$ cat src/rtl/dco_code_encoder_if.sv
// rtl/dco_code_encoder_if.sv - target code handshake between loop filter and DCO encoder
interface dco_code_encoder_if #(
  parameter int INT_W  = 8,
  parameter int FRAC_W = 4
) ();
  logic              codeValid;
  logic              codeReady;
  logic [INT_W-1:0]  codeInt;
  logic [FRAC_W-1:0] codeFrac;

  modport master (output codeValid, output codeInt, output codeFrac, input codeReady);
  modport slave  (input codeValid, input codeInt, input codeFrac, output codeReady);
endinterface

$ cat src/rtl/dco_code_encoder.sv
// rtl/dco_code_encoder.sv - rate-limited row/column thermometer encoder for the DCO matrix
// Optional sigma-delta dither on the fractional code is built when DCO_ENCODER_DITHER_EN is defined.
module dco_code_encoder #(
  parameter int NUM_DCO_MATRIX_ROWS       = 17,
  parameter int NUM_DCO_MATRIX_COLUMNS    = 15,
  parameter int NUM_DCO_CONTROL_BITS_INT  = 8,
  parameter int NUM_DCO_CONTROL_BITS_FRAC = 4,
  parameter int MAX_STEP                  = 4,
  parameter int RESET_CODE                = 0
) (
  input  logic                                clock,
  input  logic                                resetN,
  dco_code_encoder_if.slave                   code_if,
  output logic [NUM_DCO_MATRIX_ROWS-2:0]      rowSelect,
  output logic [NUM_DCO_MATRIX_COLUMNS-2:0]   colSelect,
  output logic                                dither,
  output logic [NUM_DCO_CONTROL_BITS_INT-1:0] codeNow,
  output logic                                settled
);
  localparam int ROWS     = NUM_DCO_MATRIX_ROWS;
  localparam int COLS     = NUM_DCO_MATRIX_COLUMNS;
  localparam int IB       = NUM_DCO_CONTROL_BITS_INT;
  localparam int QW       = $clog2(ROWS);
  localparam int RW       = $clog2(COLS);
  localparam int MAX_CODE = ROWS * COLS - 1;

  localparam logic [IB-1:0] MAX_C    = IB'(MAX_CODE);
  localparam logic [IB-1:0] STEP_C   = IB'(MAX_STEP);
  localparam logic [IB-1:0] COLS_C   = IB'(COLS);
  localparam logic [IB-1:0] RESET_C  = IB'(RESET_CODE);
  localparam logic [QW-1:0] RESET_Q  = QW'(RESET_CODE / COLS);
  localparam logic [RW-1:0] RESET_R  = RW'(RESET_CODE % COLS);

  typedef enum logic {S_IDLE, S_SLEW} state_t;

  function automatic logic [ROWS-2:0] row_therm(input logic [QW-1:0] q);
    logic [ROWS-2:0] v;
    for (int i = 0; i < ROWS - 1; i++) v[i] = !(i < int'(q));
    return v;
  endfunction

  function automatic logic [COLS-2:0] col_therm(input logic [RW-1:0] r);
    logic [COLS-2:0] v;
    for (int j = 0; j < COLS - 1; j++) v[j] = !(j < int'(r));
    return v;
  endfunction

  state_t          r_state, w_state_nxt;
  logic [IB-1:0]   r_code, r_target;
  logic [QW-1:0]   r_q;
  logic [RW-1:0]   r_r;
  logic [ROWS-2:0] r_row_sel;
  logic [COLS-2:0] r_col_sel;
  logic            r_settled;

  logic            w_accept, w_up;
  logic [IB-1:0]   w_clamped, w_dist, w_step, w_r_ext, w_r_tmp, w_code_step, w_code_nxt;
  logic [QW-1:0]   w_q_nxt;
  logic [RW-1:0]   w_r_nxt;

  assign w_accept  = code_if.codeValid && (r_state == S_IDLE);
  assign w_clamped = (code_if.codeInt > MAX_C) ? MAX_C : code_if.codeInt;
  assign w_up      = r_target > r_code;
  assign w_dist    = w_up ? (r_target - r_code) : (r_code - r_target);
  assign w_step    = (w_dist > STEP_C) ? STEP_C : w_dist;
  assign w_r_ext   = IB'(r_r);

  // Column index walks with at most one wrap into the next/previous row per step.
  always_comb begin
    w_q_nxt     = r_q;
    w_r_tmp     = w_r_ext;
    w_code_step = r_code;
    if (w_up) begin
      w_code_step = r_code + w_step;
      w_r_tmp     = w_r_ext + w_step;
      if (w_r_tmp >= COLS_C) begin
        w_r_tmp = w_r_tmp - COLS_C;
        w_q_nxt = r_q + QW'(1);
      end
    end else begin
      w_code_step = r_code - w_step;
      if (w_r_ext < w_step) begin
        w_r_tmp = w_r_ext + COLS_C - w_step;
        w_q_nxt = r_q - QW'(1);
      end else begin
        w_r_tmp = w_r_ext - w_step;
      end
    end
  end

  assign w_r_nxt    = w_r_tmp[RW-1:0];
  assign w_code_nxt = (r_state == S_SLEW) ? w_code_step : r_code;

  always_ff @(posedge clock or negedge resetN) begin
    if (!resetN) r_state <= S_IDLE;
    else         r_state <= w_state_nxt;
  end

  always_comb begin
    w_state_nxt = r_state;
    case (r_state)
      S_IDLE: if (w_accept && (w_clamped != r_code)) w_state_nxt = S_SLEW;
      S_SLEW: if (w_code_step == r_target) w_state_nxt = S_IDLE;
      default: w_state_nxt = S_IDLE;
    endcase
  end

  always_ff @(posedge clock or negedge resetN) begin
    if (!resetN) begin
      r_code    <= RESET_C;
      r_target  <= RESET_C;
      r_q       <= RESET_Q;
      r_r       <= RESET_R;
      r_row_sel <= row_therm(RESET_Q);
      r_col_sel <= col_therm(RESET_R);
      r_settled <= 1'b1;
    end else if (r_state == S_SLEW) begin
      r_code    <= w_code_step;
      r_q       <= w_q_nxt;
      r_r       <= w_r_nxt;
      r_row_sel <= row_therm(w_q_nxt);
      r_col_sel <= col_therm(w_r_nxt);
      if (w_code_step == r_target) r_settled <= 1'b1;
    end else if (w_accept) begin
      r_target  <= w_clamped;
      r_settled <= (w_clamped == r_code);
    end
  end

`ifdef DCO_ENCODER_DITHER_EN
  localparam int FB = NUM_DCO_CONTROL_BITS_FRAC;
  logic [FB-1:0] r_acc, r_frac;
  logic          r_dither;
  logic [FB:0]   w_sum;

  assign w_sum = {1'b0, r_acc} + {1'b0, r_frac};

  // Accumulator free-runs across accepts; the newly latched fraction takes effect next edge.
  always_ff @(posedge clock or negedge resetN) begin
    if (!resetN) begin
      r_acc    <= '0;
      r_frac   <= '0;
      r_dither <= 1'b0;
    end else begin
      r_acc    <= w_sum[FB-1:0];
      r_dither <= w_sum[FB] && (w_code_nxt != MAX_C);
      if (w_accept) r_frac <= code_if.codeFrac;
    end
  end

  assign dither = r_dither;
`else
  logic w_unused_frac;
  logic w_unused_code_nxt;
  assign w_unused_frac     = ^code_if.codeFrac;
  assign w_unused_code_nxt = ^w_code_nxt;
  assign dither            = 1'b0;
`endif

  assign code_if.codeReady = (r_state == S_IDLE);
  assign codeNow           = r_code;
  assign rowSelect         = r_row_sel;
  assign colSelect         = r_col_sel;
  assign settled           = r_settled;
endmodule

$ cat src/flat_wrapper.sv
// flat-port wrapper written by rule: the top's interface ports become plain ports
module dco_code_encoder_flat 
#(
  parameter int NUM_DCO_MATRIX_ROWS       = 17,
  parameter int NUM_DCO_MATRIX_COLUMNS    = 15,
  parameter int NUM_DCO_CONTROL_BITS_INT  = 8,
  parameter int NUM_DCO_CONTROL_BITS_FRAC = 4,
  parameter int MAX_STEP                  = 4,
  parameter int RESET_CODE                = 0
)
  (clock, resetN, rowSelect, colSelect, dither, codeNow, settled, code_if_codeValid, code_if_codeInt, code_if_codeFrac, code_if_codeReady);
  dco_code_encoder_if #(.INT_W(8), .FRAC_W(4)) code_if_i ();
  input  logic clock;
  input  logic resetN;
  output logic [NUM_DCO_MATRIX_ROWS-2:0] rowSelect;
  output logic [NUM_DCO_MATRIX_COLUMNS-2:0] colSelect;
  output logic dither;
  output logic [NUM_DCO_CONTROL_BITS_INT-1:0] codeNow;
  output logic settled;
  input wire logic [$bits(code_if_i.codeValid)-1:0] code_if_codeValid;
  input wire logic [$bits(code_if_i.codeInt)-1:0] code_if_codeInt;
  input wire logic [$bits(code_if_i.codeFrac)-1:0] code_if_codeFrac;
  output wire logic [$bits(code_if_i.codeReady)-1:0] code_if_codeReady;
  assign code_if_i.codeValid = code_if_codeValid;
  assign code_if_i.codeInt = code_if_codeInt;
  assign code_if_i.codeFrac = code_if_codeFrac;
  assign code_if_codeReady = code_if_i.codeReady;
  dco_code_encoder #(.NUM_DCO_MATRIX_ROWS(NUM_DCO_MATRIX_ROWS), .NUM_DCO_MATRIX_COLUMNS(NUM_DCO_MATRIX_COLUMNS), .NUM_DCO_CONTROL_BITS_INT(NUM_DCO_CONTROL_BITS_INT), .NUM_DCO_CONTROL_BITS_FRAC(NUM_DCO_CONTROL_BITS_FRAC), .MAX_STEP(MAX_STEP), .RESET_CODE(RESET_CODE)) u_core (.clock(clock), .resetN(resetN), .code_if(code_if_i), .rowSelect(rowSelect), .colSelect(colSelect), .dither(dither), .codeNow(codeNow), .settled(settled));
endmodule
$ cat config.mk
export PLATFORM = asap7
export DESIGN_NAME = dco_code_encoder_flat
export DESIGN_NICKNAME = d
export VERILOG_FILES = /design/src/rtl/dco_code_encoder_if.sv /design/src/rtl/dco_code_encoder.sv /design/src/flat_wrapper.sv
export SDC_FILE = /design/constraint.sdc
export NUM_CORES = 1
export LEC_CHECK = 0
export BUFFER_PORTS_ARGS = -buffer_cell BUFx2_ASAP7_75t_R
export CAP_MARGIN = 15
export CELL_PAD_IN_SITES_DETAIL_PLACEMENT = 2
export CELL_PAD_IN_SITES_GLOBAL_PLACEMENT = 2
export CORE_ASPECT_RATIO = 0.8
export CORE_MARGIN = 1
export CORE_UTILIZATION = 36
export CORNER = WC
export DETAILED_ROUTE_END_ITERATION = 8
export GPL_TIMING_DRIVEN = 0
export PLACE_DENSITY_LB_ADDON = 0.1
export SLEW_MARGIN = 20
export SYNTH_ARGS = -nofsm -noshare
export SYNTH_HDL_FRONTEND = slang
export SYNTH_SLANG_ARGS = --single-unit
$ cat constraint.sdc
# times in ps, capacitances in fF
create_clock -name clock -period 990 [get_ports clock]
set_input_delay 99 -clock clock [delete_from_list [all_inputs] [get_ports clock]]
set_output_delay 99 -clock clock [all_outputs]
set_load 2 [all_outputs]
# Yosys cells after proc, flatten, opt, wreduce, memory -nomap -nowiden
# Cells that the tools add are included.
# op_classes
magnitude_cmp	35
reduce_logical	35
muxes	16
n_bitwise	1
eq_ne	4
addsub	11
# ops
op	n
4-bit by 5-bit less-than comparator with 1-bit output (first input constant)	8
8-bit 2-to-1 mux	4
1-bit zero test	30
4-bit less-than comparator (first input constant)	6
8-bit subtractor	3
3-bit by 5-bit less-than comparator with 1-bit output (first input constant)	4
8-bit equality test	2
3-bit by 4-bit less-than comparator with 1-bit output (first input constant)	4
5-bit 2-to-1 mux	3
4-bit 2-to-1 mux	3
1-bit by 5-bit less-than comparator with 1-bit output (first input constant)	2
2-bit by 5-bit less-than comparator with 1-bit output (first input constant)	2
4-bit by 8-bit adder with 8-bit output	1
8-bit adder	1
8-bit by 4-bit >= comparator with 1-bit output (second input constant)	1
8-bit by 3-bit > comparator with 1-bit output (second input constant)	1
8-bit > comparator	1
8-bit > comparator (second input constant)	1
1-bit by 4-bit less-than comparator with 1-bit output (first input constant)	2
2-bit by 4-bit less-than comparator with 1-bit output (first input constant)	2
4-bit by 8-bit less-than comparator with 1-bit output	1
8-bit != test	1
4-bit subtractor	2
5-bit by 1-bit adder with 5-bit output (second input constant)	1
10 further kinds	16
# word_totals
reg_bits	57
out_inout_bits	41
elab_cells	110

# Logic depth before layout (Yosys ltp)
# Gate-level depths: netlist of run 1.
# depth
ltp_word	10
mapped_depth	24
depth_no_buf	19

# Least setup slack after synthesis of run 1
# Ideal clock, no wire load.
# synth_path
kind	flip-flop to flip-flop
from	register u_core.r_target[3]
to	register u_core.r_col_sel[0] (netlist: u_core.colSelect[0])
setup_ps	10.9
path_buffers	4
path_stages_with_launch	24
path_slack_ps	-147.7
synth_period_minus_slack_ps	1137.7
t_required_ps	979.1
arrival_ps	1126.8
cell_sequence	DFFASRHQNx1 -> XNOR2x1 -> AND2x4 -> AO32x1 -> AO22x2 -> OA21x2 -> BUFx12f -> INVx5 -> BUFx12f -> AO211x2 -> AND4x2 -> AND4x2 -> AND2x2 -> FAx1 -> NAND2x1 -> AOI211x1 -> OR4x1 -> MAJx2 -> OA21x2 -> OA33x2 -> BUFx3 -> AND2x2 -> AO32x1 -> BUFx3
# synth_between
elab_chain_cells	10
elab_cells_between_ends	17
# synth_rtl
element	line_no	text
from (decl)	dco_code_encoder.sv:49	logic [IB-1:0] r_code, r_target;
from (signal assigned)	dco_code_encoder.sv:125	r_target <= w_clamped;
8-bit subtractor / 8-bit > comparator (equally long branches)	dco_code_encoder.sv:64, dco_code_encoder.sv:63	
8-bit 2-to-1 mux	dco_code_encoder.sv:64	assign w_dist = w_up ? (r_target - r_code) : (r_code - r_target);
8-bit by 3-bit > comparator with 1-bit output	dco_code_encoder.sv:65	assign w_step = (w_dist > STEP_C) ? STEP_C : w_dist;
8-bit 2-to-1 mux	dco_code_encoder.sv:65	
4-bit by 8-bit adder with 8-bit output	dco_code_encoder.sv:75	w_r_tmp = w_r_ext + w_step;
8-bit by 4-bit >= comparator with 1-bit output / 4-bit subtractor (equally long branches)	dco_code_encoder.sv:76, dco_code_encoder.sv:77	
4-bit 2-to-1 mux	dco_code_encoder.sv:76	if (w_r_tmp >= COLS_C) begin
4-bit 2-to-1 mux *	dco_code_encoder.sv:73	if (w_up) begin
1-bit by 4-bit less-than comparator with 1-bit output *	dco_code_encoder.sv:44	for (int j = 0; j < COLS - 1; j++) v[j] = !(j < int'(r));
1-bit zero test *	dco_code_encoder.sv:44	
to (signal assigned)	dco_code_encoder.sv:115	r_col_sel <= col_therm(RESET_R);
to (signal assigned)	dco_code_encoder.sv:122	r_col_sel <= col_therm(w_r_nxt);
to (decl)	dco_code_encoder.sv:53	logic [COLS-2:0] r_col_sel;
# Mark *: on every way between the ends. The rest lies on a longest branch, timed or not.
# A chain may end at the register's enable or synchronous reset.

# Worst setup path after layout of run 1
# layout_path
from	register u_core.r_target[2]
to	register u_core.r_row_sel[14] (netlist: u_core.rowSelect[14])
# layout_between
elab_chain_cells	10
elab_cells_between_ends	14
# layout_rtl
element	line_no	text
8-bit subtractor / 8-bit > comparator (equally long branches)	dco_code_encoder.sv:64, dco_code_encoder.sv:63	
8-bit 2-to-1 mux	dco_code_encoder.sv:64	
8-bit by 3-bit > comparator with 1-bit output	dco_code_encoder.sv:65	
8-bit 2-to-1 mux	dco_code_encoder.sv:65	
4-bit by 8-bit adder with 8-bit output	dco_code_encoder.sv:75	
8-bit by 4-bit >= comparator with 1-bit output	dco_code_encoder.sv:76	
5-bit 2-to-1 mux	dco_code_encoder.sv:76	
5-bit 2-to-1 mux *	dco_code_encoder.sv:73	
4-bit by 5-bit less-than comparator with 1-bit output *	dco_code_encoder.sv:38	for (int i = 0; i < ROWS - 1; i++) v[i] = !(i < int'(q));
1-bit zero test *	dco_code_encoder.sv:38	
to (signal assigned)	dco_code_encoder.sv:114	r_row_sel <= row_therm(RESET_Q);
to (signal assigned)	dco_code_encoder.sv:121	r_row_sel <= row_therm(w_q_nxt);
to (decl)	dco_code_encoder.sv:52	logic [ROWS-2:0] r_row_sel;
# Marks and branches as above.

==> impl_metrics.json, run 1 <==
{
  "cp_data_arrival_time_ps": 1180,
  "critPathKind": "reg2reg",
  "rows": 44,
  "port_buffers": 50,
  "rsz0062_at_grt": "yes",
  "path_clk_slew_ps": 33,
  "insertedDiodeCount": 0,
  "drc": 0,
  "cp_max_fo": 7,
  "yosysSeqAreaShare_pct": 32.6,
  "io_pins": 56,
  "synth.distinct_cells": 48,
  "stdcell_count": 755,
  "setup_viol": 40,
  "worst_pin_slew_ps": 145,
  "grt_first_pass_wirelength_mm": 2.78,
  "dp.cells": 683,
  "vias": 5423,
  "hpwl_mm": 1.29,
  "syn2layout_area_growth_pct": 26.2,
  "async_flop_share_pct": 100,
  "hold_path_class": "in2async",
  "final_common_cell": "BUFx2",
  "grt_usage_pct": 9.19,
  "final_core_util_pct": 46.5,
  "overflow": 0,
  "final-hold-violation-count": 0,
  "initial_core_util_pct": 36.9,
  "clk_latency_ps": 92,
  "cts_tree": "built",
  "layout_common_cells": "BUFx2, INVx1, DFFASRHQNx1, TIEHIx1, AO21x1",
  "grt_max_degree": 24,
  "n_fill_cell": 1194,
  "r2r-start": "u_core.r_target[2]",
  "wire_per_inst_um": 2.42,
  "final_max_slew_viol_count": 0,
  "cp-startpoint": "u_core.r_target[2]",
  "clock_skew_ps": 6.32,
  "pre_cts_ws_ps": -240,
  "synthCells": 487,
  "max_freq_mhz": 915,
  "syn-cell-area_um2": 66.2,
  "finalCriticalPeriod_ps": 1093,
  "cp.required_ps": 1077,
  "ant_nets": 0,
  "wl_mm": 1.83,
  "drtIter0Drc": 91,
  "grt_pass1_vias": 5174,
  "place_congestion": 0.554,
  "setup_ws_ps": -103,
  "endpoint_kind": "flip-flop",
  "synth_top_area_share_pct": 32.6,
  "wl_m2_um": 820,
  "dr.pass1.iters": 3,
  "die_w_um": 17.2,
  "tns_ps": -2830,
  "violations": "setup timing",
  "wl_m4_um": 97,
  "fin_crit_sh_pct": 110,
  "cts_buffers": 9,
  "avgViaCountPerCell": 7.18,
  "drive_gt1_share_pct": 45.9,
  "cts_sinks": 57,
  "drv_cap": 0,
  "ff_latch_area_um2": 21.6,
  "status": "finished with violations",
  "die-height_um": 14.1,
  "htree_levels": 3,
  "nets": 680,
  "critPathLaunchType": "flip-flop",
  "syn_area_per_cell_um2": 0.136,
  "multi_input_area_um2": 39.0,
  "clockBufferDepth": 2,
  "dr_wl_m3_um": 869,
  "yosysTopAreaCell": "DFFASRHQNx1",
  "ys.flop_type": "DFFASRHQNx1",
  "ys_seq_elements": 57,
  "slew_headroom_pct": 54.6,
  "synth.area.top_cells": "DFFASRHQNx1, XNOR2x2, AO21x1, INVx1, AND3x1",
  "core_area_um2": 180,
  "ctsRootBufferMaster": "BUFx4",
  "synth_warnings": 1,
  "dieArea_um2": 243
}
==> timing repair <==
| item | in CTS | in global routing |
|---|---|---|
| hold buffers | 0 | 0 |
| pin swaps | 27 | 29 |
| cloned | 2 | 0 |
| endpoints found under the setup margin | 42 | 41 |
| setup buffers | 51 | 12 |
| hold endpoints to repair | 0 | 0 |
| gates resized for setup | 24 | 25 |
==> sequential cells by signal, indices dropped and copies added (netlist names) <==
register and count:
u_core.colSelect 14, u_core.rowSelect 16, u_core.codeNow 8, u_core.settled 1, u_core.r_target 8, u_core.r_state 1
u_core.r_q 5, u_core.r_r 4
==> through the flow <==
step | cell area [um^2] | hold WS, ps
2_1_floorplan | 69.2 | 56.2
3_3_place_gp | 75.4 | 83.4
3_5_place_dp | 76.0 | 86.0
4_1_cts | 82.7 | 15.2
5_1_grt | 83.6 | 12.4
6_report | 83.6 | 18.6
==> critical path: stages, from the launching register on <==
cell,delay [ps]
DFFASRHQNx1,117
XNOR2x1,49
AND2x4,36
AO32x1,52
AO22x2,46
OA21x2,53
INVx8,17
BUFx12f,26
AO211x2,39
AND4x2,62
AND4x2,59
AND2x4,32
FAx1,50
NAND2x1,47
AO211x2,50
AND4x2,56
MAJx2,60
AO21x1,37
XNOR2x2,67
BUFx6f,36
OR4x1,52
AO22x2,40
==> area by class of cell <==
type	count	area share, %
Multi-Input combinational cell	327	46.7
Sequential cell	57	25.9
Timing Repair Buffer	115	11.7
Buffer	31	3.66
Inverter	63	3.49
Tap cell	88	3.07
Tie cell	58	3.04
Clock buffer	14	2.25
Clock inverter	2	0.209
==> logic make-up (layout without fill, tap and decap cells) <==
group	after synthesis	after routing	share of synthesized area [%]
compound gates	144	144	26.4
other cells	2	58	0.132
simple gates	130	130	18.5
buf+inv	101	225	9.62
flops	57	57	32.6
xor+xnor	41	41	10.0
fa+ha+maj	12	12	2.71
==> synthesized netlist by cell type (4+ instances only) <==
cell and count:
AO32x1 13, OA31x2 4, XNOR2x1 4, MAJx2 9, XOR2x2 8, AO21x1 45, AOI22x1 4, DFFASRHQNx1 57
BUFx6f 4, AND3x1 26, BUFx3 6, AND2x2 24, OR4x1 10, NOR2x1 10, OA22x2 5, AND4x1 6
XNOR2x2 29, OA21x2 16, AOI21x1 11, OR3x1 7, NAND2x1 26, AO221x1 6, INVx1 60, OR2x2 8
BUFx2 26, AO22x1 9, OA211x2 11, AO211x2 5
==> metal layers <==
metal | up-vias | global-route usage [%] | part of all wire, %
M7 | - | 0 | 0
M6 | 0 | 0 | 0
M5 | 0 | 2.06 | 2.3
M4 | 43 | 1.98 | 5.3
M3 | 230 | 17.9 | 47
M2 | 3176 | 22.6 | 45
M1 | 1974 | - | -
==> path summary, 6_finish.rpt <==
check | to | slack [ps] | cells after the start
max in group asynchronous | u_core.rowSelect[13] | 855 | 2
worst max register to register | u_core.rowSelect[14] | -103 | 21
worst min-delay path | u_core.r_r[2] | 19 | 1
worst max-delay path | u_core.rowSelect[14] | -103 | 21
worst min register to register | u_core.colSelect[11] | 84 | 1
min in group clock | u_core.r_target[2] | 57 | 3
Power of run 1 is left out: the tool's default activity adds up to more than one toggle a clock period on the data nets, which glitch-free logic cannot reach.
==> run 2, diff against run 1 <==
--- a/config.mk
+++ b/config.mk
@@ -16,6 +16,7 @@
 export DETAILED_ROUTE_END_ITERATION = 8
 export GPL_TIMING_DRIVEN = 0
 export PLACE_DENSITY_LB_ADDON = 0.1
+export SKIP_CTS_REPAIR_TIMING = 1
 export SLEW_MARGIN = 20
 export SYNTH_ARGS = -nofsm -noshare
 export SYNTH_HDL_FRONTEND = slang
==> impl_metrics.json, run 2 (synthesized netlist as in run 1, its figures left out) <==
{
  "wire_per_inst_um": 2.38,
  "cp_data_arrival_time_ps": 1213,
  "dr.pass1.iters": 4,
  "path_clk_slew_ps": 32,
  "overflow": 0,
  "cts_sinks": 57,
  "rsz0062_at_grt": "yes",
  "final_max_slew_viol_count": 0,
  "fin_crit_sh_pct": 114,
  "status": "finished with violations",
  "dp.cells": 683,
  "final_common_cell": "BUFx2",
  "drv_cap": 0,
  "drc": 0,
  "hpwl_mm": 1.29,
  "fin_hold_ws_ps": 18.9,
  "endpoint_kind": "flip-flop",
  "setup_ws_ps": -136,
  "htree_levels": 3,
  "cp_max_fo": 8,
  "ctsRootBufferMaster": "BUFx4",
  "drive_gt1_share_pct": 45.4,
  "grt_max_degree": 24,
  "grt_usage_pct": 8.71,
  "grt_pass1_vias": 4892,
  "vias": 5305,
  "dr_wl_m3_um": 832,
  "largest_reg_flops": 16,
  "critPathKind": "reg2reg",
  "syn2layout_area_growth_pct": 25.5,
  "cts_tree": "built",
  "clk_latency_ps": 91,
  "slew_headroom_pct": 52.7,
  "nets": 680,
  "hold_path_class": "in2async",
  "die_w_um": 17.2,
  "core_area_um2": 180,
  "drtIter0Drc": 85,
  "max_freq_mhz": 888,
  "rows": 44,
  "place_congestion": 0.554,
  "worst_pin_slew_ps": 151,
  "clock_skew_ps": 5.81,
  "avgViaCountPerCell": 7.03,
  "wl_m2_um": 821,
  "port_buffers": 50,
  "critPathLaunchType": "flip-flop",
  "layout_common_cells": "BUFx2, INVx1, DFFASRHQNx1, TIEHIx1, AO21x1",
  "io_pins": 56,
  "violations": "setup timing",
  "final-hold-violation-count": 0,
  "wl_m4_um": 97,
  "stdcell_count": 755,
  "clockBufferDepth": 2,
  "initial_core_util_pct": 36.9,
  "grt_first_pass_wirelength_mm": 2.64,
  "wl_mm": 1.80,
  "finalCriticalPeriod_ps": 1126,
  "pre_cts_ws_ps": -240,
  "cts_buffers": 9,
  "cp.required_ps": 1077,
  "setup_viol": 41,
  "dieArea_um2": 243,
  "die-height_um": 14.1,
  "ff2ff_setup_slack_ps": -136,
  "ant_nets": 0,
  "tns_ps": -4125,
  "insertedDiodeCount": 0
}
## run 2: worst max-delay path: stages, from the launching register on
cell         delay (ps)
DFFASRHQNx1          96
BUFx6f               40
XNOR2x1              39
AND2x4               38
AO32x1               53
AO22x2               49
OA21x2               44
BUFx12f              30
INVx8                11
BUFx12f              23
AO211x2              39
AND4x2               62
AND4x2               59
AND2x4               31
FAx1                 47
NAND2x1              44
AO211x2              53
AND4x2               57
MAJx2                63
AO21x1               43
XNOR2x2              67
BUFx6f               35
OR4x1                52
AO22x2               41
## run 2: final timing paths
kind	start	end	depth (start not counted)
min reg2reg	u_core.colSelect[11]	u_core.colSelect[11]	1
max	u_core.codeNow[3]	u_core.rowSelect[14]	23
max in group asynchronous	resetN	u_core.rowSelect[12]	2
max reg2reg	u_core.codeNow[3]	u_core.rowSelect[14]	23
min in group clock	code_if_codeInt[2]	u_core.r_target[2]	3
min	resetN	u_core.r_r[2]	1
## run 2: stage by stage
stage,cell area [um^2],utilization (%)
floorplan,69.2,-
finish,83.1,46.3
CTS,78.0,43.4
detailed placement,76.0,42.3
global placement,75.4,42.0
global route,83.1,46.3
## run 2: per-layer routing
metal | share of wire, % | track usage (%)
M7 | 0 | 0
M6 | 0 | 0
M5 | 2.4 | 2.06
M4 | 5.4 | 1.92
M3 | 46 | 16.4
M2 | 46 | 22.1
## run 2: final cells by class
class	count	area [um^2]
fillers	1196	96.5
multi-input cells	327	38.8
flip-flops and latches	57	21.6
repair buffers	109	8.85
plain buffers	37	3.79
inverters	63	2.93
well taps	88	2.57
tie cells	58	2.54
clock buffers	14	1.88
clock inverters	2	0.175
Power of run 2 is left out for the same reason.
